$ cat config.mk
export PLATFORM = asap7
export DESIGN_NAME = mag_timer
export DESIGN_NICKNAME = d
export VERILOG_FILES = /design/src/rtl/mag_timer.sv
export SDC_FILE = /design/constraint.sdc
export NUM_CORES = 1
export LEC_CHECK = 0
export BUFFER_PORTS_ARGS = -buffer_cell BUFx3_ASAP7_75t_R
export CORE_ASPECT_RATIO = 1.25
export CORE_UTILIZATION = 35
export CORNER = TC
export CTS_CLUSTER_DIAMETER = 5
export DETAILED_ROUTE_END_ITERATION = 10
export PLACE_DENSITY = 0.6
export SYNTH_ARGS = -nofsm -noshare
export SYNTH_HDL_FRONTEND = slang
export SYNTH_SLANG_ARGS = --single-unit
$ cat constraint.sdc
# times in ps, capacitances in fF
create_clock -name clk -period 610 [get_ports clk]
set_input_delay 30.5 -clock clk [delete_from_list [all_inputs] [get_ports clk]]
set_output_delay 30.5 -clock clk [all_outputs]
set_load 1 [all_outputs]
$ cat src/rtl/mag_timer.sv
// Cook-time countdown: 4-digit BCD MM:SS loaded from the keypad, decremented once per prescaler tick while mag_on.
// Optional +30 s button logic is compiled in with MAG_TIMER_ADD30_EN.
module mag_timer #(
   parameter int TICK_DIV = 100,
   parameter int PRE_W    = 7
) (
   input  logic       clk,
   input  logic       rst,
   input  logic       mag_on,
   input  logic       Nclear,
   input  logic       key_valid,
   input  logic [3:0] key,
   input  logic       add30,
   output logic [3:0] min_t,
   output logic [3:0] min_u,
   output logic [3:0] sec_t,
   output logic [3:0] sec_u,
   output logic       time_over,
   output logic       done
);

   logic [PRE_W-1:0] pre, pre_n;
   logic [3:0]       mt_n, mu_n, st_n, su_n;
   logic [3:0]       d_mt, d_mu, d_st, d_su;
   logic             tick, done_n, to_n, key_ok;

   assign tick   = mag_on && !time_over && (pre == PRE_W'(TICK_DIV - 1));
   assign key_ok = key_valid && !mag_on && (key <= 4'd9);

   // BCD decrement with borrow; the borrow only ripples past digits that are zero
   always_comb begin
      d_mt = min_t;
      d_mu = min_u;
      d_st = sec_t;
      d_su = sec_u;
      if (sec_u != 4'd0) begin
         d_su = sec_u - 4'd1;
      end else begin
         d_su = 4'd9;
         if (sec_t != 4'd0) begin
            d_st = sec_t - 4'd1;
         end else begin
            d_st = 4'd5;
            if (min_u != 4'd0) begin
               d_mu = min_u - 4'd1;
            end else begin
               d_mu = 4'd9;
               d_mt = min_t - 4'd1;
            end
         end
      end
   end

`ifdef MAG_TIMER_ADD30_EN
   logic [3:0] a_st, a_mu, a_mt;
   logic       a_c1, a_c2, a_sat;

   always_comb begin
      a_st = sec_t + 4'd3;
      a_c1 = (a_st >= 4'd6);
      if (a_c1) a_st = a_st - 4'd6;
      a_mu = min_u + {3'b000, a_c1};
      a_c2 = (a_mu == 4'd10);
      if (a_c2) a_mu = 4'd0;
      a_mt = min_t + {3'b000, a_c2};
      a_sat = (a_mt == 4'd10);
   end
`else
   logic unused_add30;
   assign unused_add30 = add30;
`endif

   always_comb begin
      mt_n   = min_t;
      mu_n   = min_u;
      st_n   = sec_t;
      su_n   = sec_u;
      pre_n  = pre;
      done_n = 1'b0;
      // prescaler holds while paused so a resumed cook keeps its fractional second
      if (time_over)
         pre_n = '0;
      else if (mag_on)
         pre_n = tick ? '0 : pre + PRE_W'(1);

      if (!Nclear) begin
         mt_n  = 4'd0;
         mu_n  = 4'd0;
         st_n  = 4'd0;
         su_n  = 4'd0;
         pre_n = '0;
      end else if (key_ok) begin
         mt_n = min_u;
         mu_n = sec_t;
         st_n = sec_u;
         su_n = key;
`ifdef MAG_TIMER_ADD30_EN
      end else if (add30) begin
         if (a_sat) begin
            mt_n = 4'd9;
            mu_n = 4'd9;
            st_n = 4'd5;
            su_n = 4'd9;
         end else begin
            mt_n = a_mt;
            mu_n = a_mu;
            st_n = a_st;
         end
`endif
      end else if (tick) begin
         mt_n   = d_mt;
         mu_n   = d_mu;
         st_n   = d_st;
         su_n   = d_su;
         done_n = ({d_mt, d_mu, d_st, d_su} == 16'h0000);
      end
      to_n = ({mt_n, mu_n, st_n, su_n} == 16'h0000);
   end

   always_ff @(posedge clk or posedge rst) begin
      if (rst) begin
         min_t     <= 4'd0;
         min_u     <= 4'd0;
         sec_t     <= 4'd0;
         sec_u     <= 4'd0;
         pre       <= '0;
         done      <= 1'b0;
         time_over <= 1'b1;
      end else begin
         min_t     <= mt_n;
         min_u     <= mu_n;
         sec_t     <= st_n;
         sec_u     <= su_n;
         pre       <= pre_n;
         done      <= done_n;
         time_over <= to_n;
      end
   end

endmodule

# Word level (Yosys, flattened, before mapping)
# Index checks and enable logic that the tools add are counted.
# word_totals
wordCells,54
out_inout_bits,18
register_bits,25
input_bits,10
# classes
muxes,28
n_addsub,5
n_eq_ne,2
n_reduce_logical,11
magnitude_cmp,1
# ops
cell,n
$mux 4,21
$logic_not 16->1,2
$mux 7,4
$sub 4x1->4 const B,4
$reduce_bool 4->1,3
$add 7x1->7 const B,1
$eq 7x7->1 const B,1
$le 4x4->1 const B,1
$logic_and 1x1->1,4
$mux 1,3
$ne 3x2->1 const B,1
$logic_not 1->1,2

# Longest topological paths before layout
# depth
word_depth,8
depth_mapped,10
depth_no_buf,7

# Least setup slack after synthesis
# OpenSTA, ideal clock, no wires.
# synth_path
path_kind,register -> register
startpoint,register pre[0]
endpoint,register time_over
path_slack_ps,258.6
t_required_ps,588.3
synth_period_minus_slack_ps,351.4
setup_time_ps,21.7
t_arrival_ps,329.7
path_buffers,2
path_stages_with_launch,10
cell_sequence,DFFASRHQNx1 NOR2x1 AND5x1 BUFx3 AND4x1 XNOR2x2 OA21x2 BUFx2 NOR3x1 AND4x2
# synth_via
elab_chain_len,6
word_cells_on_any_way,15
cone_classes,1 x eq/ne; 12 x mux; 2 x reduce/logical
# synth_rtl
item,line,text
start: declaration,22,"logic [PRE_W-1:0] pre, pre_n;"
start signal: assignment,134,pre <= pre_n;
$eq 7x7->1,27,assign tick = mag_on && !time_over && (pre == PRE_W'(TICK_DIV - 1));
$logic_and 1x1->1,27,
$mux 4,110,end else if (tick) begin
$mux 4,92,end else if (key_ok) begin
$mux 4,86,if (!Nclear) begin
named net mu_n[3],23,"logic [3:0] mt_n, mu_n, st_n, su_n;"
$logic_not 16->1,117,"to_n = ({mt_n, mu_n, st_n, su_n} == 16'h0000);"
named net to_n,25,"logic tick, done_n, to_n, key_ok;"
end signal: assignment,136,time_over <= to_n;
end: declaration,18,"output logic time_over,"
# The timed path passes the listed nets, and every way through them passes these cells.
# A chain may end at the register's enable or synchronous reset.

# Final worst setup path
# layout_path
startpoint,register pre[0]
endpoint,register time_over
# layout_via
elab_chain_len,6
word_cells_on_any_way,15
cone_classes,1 x eq/ne; 12 x mux; 2 x reduce/logical
# layout_rtl
item,line
$eq 7x7->1 (*),27
$logic_and 1x1->1 (*),27
$mux 4,110
$mux 4,92
$mux 4,86
$logic_not 16->1 (*),117
named net to_n,25
# Mark *: on every way through the listed nets, which the timed path passes. The rest lies on a longest branch.

==> metrics <==
Gate Count Post-Synth 220; cell count after placement approximately 330; worst slack, placed 223.9 ps; crit path capture type flip-flop; Final Skew approximately 5.7 ps; prevailing post-synth register cell DFFASRHQNx1; Slew headroom a little under a third; final global-route overflow total 0; drt total wl 627 um; HPWL Detailed 472.9 um; Initial Utilization 36.30%; reg2reg start pre[0]; post-route setup slack about 210 ps; Routed Antenna Nets 0; Post-DP Area 32.18 um2; Most Frequent Cell on Critical Path AND5x1; worst reg2reg path depth 7; Top delay family on crit path simple AND/OR/NAND/NOR gates; DIE WIDTH 10.00 um; GP Congestion 0.5772; ys async rst share 100.0%; Final TNS setup 0 ps; CP peak stage delay a little under 90 ps; grt M3 use approximately 15%; hold_sp key[0]; Post-route DRC 0; global-route usage over all layers 6.403%; Worst Hold Depth 4; RSZ-0062 raised after global routing false; crit share post-route 65.73%; Tot Pwr between 0.08 and 0.09 mW; Ys Warns 1; Worst-path clk slew 48 ps; Root Driver BUFx2; vias in the first global route 2081; Final setup violation count 0; die area 120.0 um2; pwr dens approximately 2500 nW/um2; Synth-to-Final Area Change 16.24%; vias per cell 6.629; CP Launch Point pre[0]; MaxCap Viol Count 0; R2R setup slack roughly 210 ps; port buffer count 26; worst slew pin tran 220.4 ps; design area roughly 33 um2; Tmin final 400.9 ps; Pleak 24.68 nW; worst hold slack 6.283 ps; CORE AREA 77.16 um2; # IOs 28; Most Used Layer, Global Route M3; Num CTS Buffers 3; top cell type's share of synthesized area 33.84%; CTS tree built; CTS Buffer Depth 2; crit start category flip-flop; capturing point of the worst reg2reg path time_over; first-pass GRT wire length approximately 1000 um; row count 36; largest area contributor in the netlist DFFASRHQNx1; final core utilization 42.20%; M4 usage less than 1%; synthesized cell area 28.01 um2; status finished clean; Distinct cells, synth 36; mean area per synthesized cell about 0.13 um2; largest net degree at the start of global routing 29; Critical path buffers and inverters 0; # clock sinks 25; Crit-path slowest cell DFFASRHQNx1; end of the worst hold path sec_u[0]; H-tree Lvls 1; WP data required 645 ps; Initial DRC Count 47; Slew Viols, Final 0; M2 Use GR around 13%; DIE HEIGHT approximately 12 um; maximum fanout along the worst path 11; Seq/Total Area, Yosys approximately a third; type of the tightest min-delay check input pin to flip-flop; CP Cell Sequence NOR2x1 -> AND5x1 -> NAND2x1 -> OR5x1 -> OA211x2 -> AND5x1 -> AND4x2; Yosys reg bits 25; fraction of layout cells with a size suffix above 1 a little over a quarter; non-filler cells, final 334; Max Clk Rate 2494 MHz; latest clock arrival within the worst-skew pair 53 ps; DRT Pass-1 Iters 3; Peak supply drop 0.0008412 V; WP data arrival ~440 ps; post-DR wirelength/cell 1.877 um; largest cells by area after synthesis DFFASRHQNx1, AND3x1, AND4x1, INVx1, XNOR2x2; nets 273; n_diodes 0; vias 2214; Final Hold Fails 0; crit path kind flip-flop to flip-flop
==> layout make-up <==
| class | count | area [um2] |
|---|---|---|
| Clock buffer | 3 | 0.2187 |
| Timing Repair Buffer | 27 | 2.347 |
| Inverter | 38 | 1.720 |
| Fill cell | 419 | 44.60 |
| Clock inverter | 1 | 0.08748 |
| Multi-Input combinational cell | 143 | 15.51 |
| Tie cell | 25 | 1.094 |
| Tap cell | 72 | 2.100 |
| Sequential cell | 25 | 9.477 |
==> layout by cell type, fill, tap and decap left out, types with 2 or more instances in the layout <==
master | synthesis | routed
BUFx3 | 3 | 26
OA211x2 | 7 | 7
DFFASRHQNx1 | 25 | 25
OR3x1 | 12 | 12
TIEHIx1 | 1 | 25
NAND2x1 | 9 | 9
AND3x1 | 20 | 20
OR4x1 | 5 | 5
NOR3x1 | 3 | 3
OR2x2 | 2 | 2
AOI211x1 | 2 | 2
AND5x1 | 7 | 7
AND2x2 | 6 | 6
BUFx2 | 6 | 4
XNOR2x2 | 8 | 8
AOI21x1 | 3 | 3
OA21x2 | 10 | 10
AND4x1 | 17 | 17
NOR2x1 | 7 | 7
OAI21x1 | 4 | 4
OR5x1 | 5 | 5
INVx1 | 37 | 37
AO21x1 | 6 | 6
==> power by group <==
part / leakage [nW] / switching (mW) / internal [mW]
sequential: 3.61 / 0.00352 / 0.0298
combinational: 20.8 / 0.0144 / 0.0124
clock: 0.307 / 0.0162 / 0.00596
total: 24.7 / 0.0341 / 0.0481
==> cell families (layout without fill, tap and decap cells) <==
group	after synthesis	in the layout	share of synthesized area, %
xor gates and xnor gates	9	9	5.154
other	1	25	0.1562
AOI/OAI and AO/OA	37	37	15.56
buffers and inverters	51	69	10.62
and+or+nand+nor	97	97	34.67
DFF	25	25	33.84
==> cells in the mapped netlist, types with 2 or more instances <==
| master | n |
|---|---|
| BUFx6f | 3 |
| OR2x2 | 2 |
| INVx1 | 37 |
| NAND2x1 | 9 |
| OR3x1 | 12 |
| AND2x2 | 6 |
| DFFASRHQNx1 | 25 |
| BUFx2 | 6 |
| AND3x1 | 20 |
| OR4x1 | 5 |
| AND5x1 | 7 |
| AND4x1 | 17 |
| XNOR2x2 | 8 |
| NOR3x1 | 3 |
| OAI21x1 | 4 |
| OA21x2 | 10 |
| BUFx3 | 3 |
| AOI21x1 | 3 |
| AO21x1 | 6 |
| NOR2x1 | 7 |
| OA211x2 | 7 |
| AOI211x1 | 2 |
| OR5x1 | 5 |
==> flip-flops by register name, indices dropped and copies added, names as in the netlist <==
register   flops
pre            7
min_t          4
min_u          4
sec_t          4
sec_u          4
done           1
time_over      1
==> worst min-delay path: stages <==
cell and delay [ps]:
BUFx3 14, AND3x1 15, AOI211x1 13, INVx1 9
==> what timing repair did <==
item	4_1_cts	5_1_grt
resized for setup	0	0
hold endpoints to repair	1	0
hold buffers	1	0
setup buffers	0	0
==> metal layers <==
metal	vias to the layer above	wire length, um
M1	842	-
M2	1233	220
M3	114	345
M4	25	42
M5	0	19
M6	0	0
M7	-	0
==> worst max path at each step <==
stage	end	slack [ps]	depth (start not counted)
after floorplan	time_over	259	9
after global placement	time_over	220	7
after detailed placement	time_over	224	7
after CTS	time_over	216	7
after global routing	time_over	204	7
final	time_over	209	7
(Power assumes the default switching activity.)
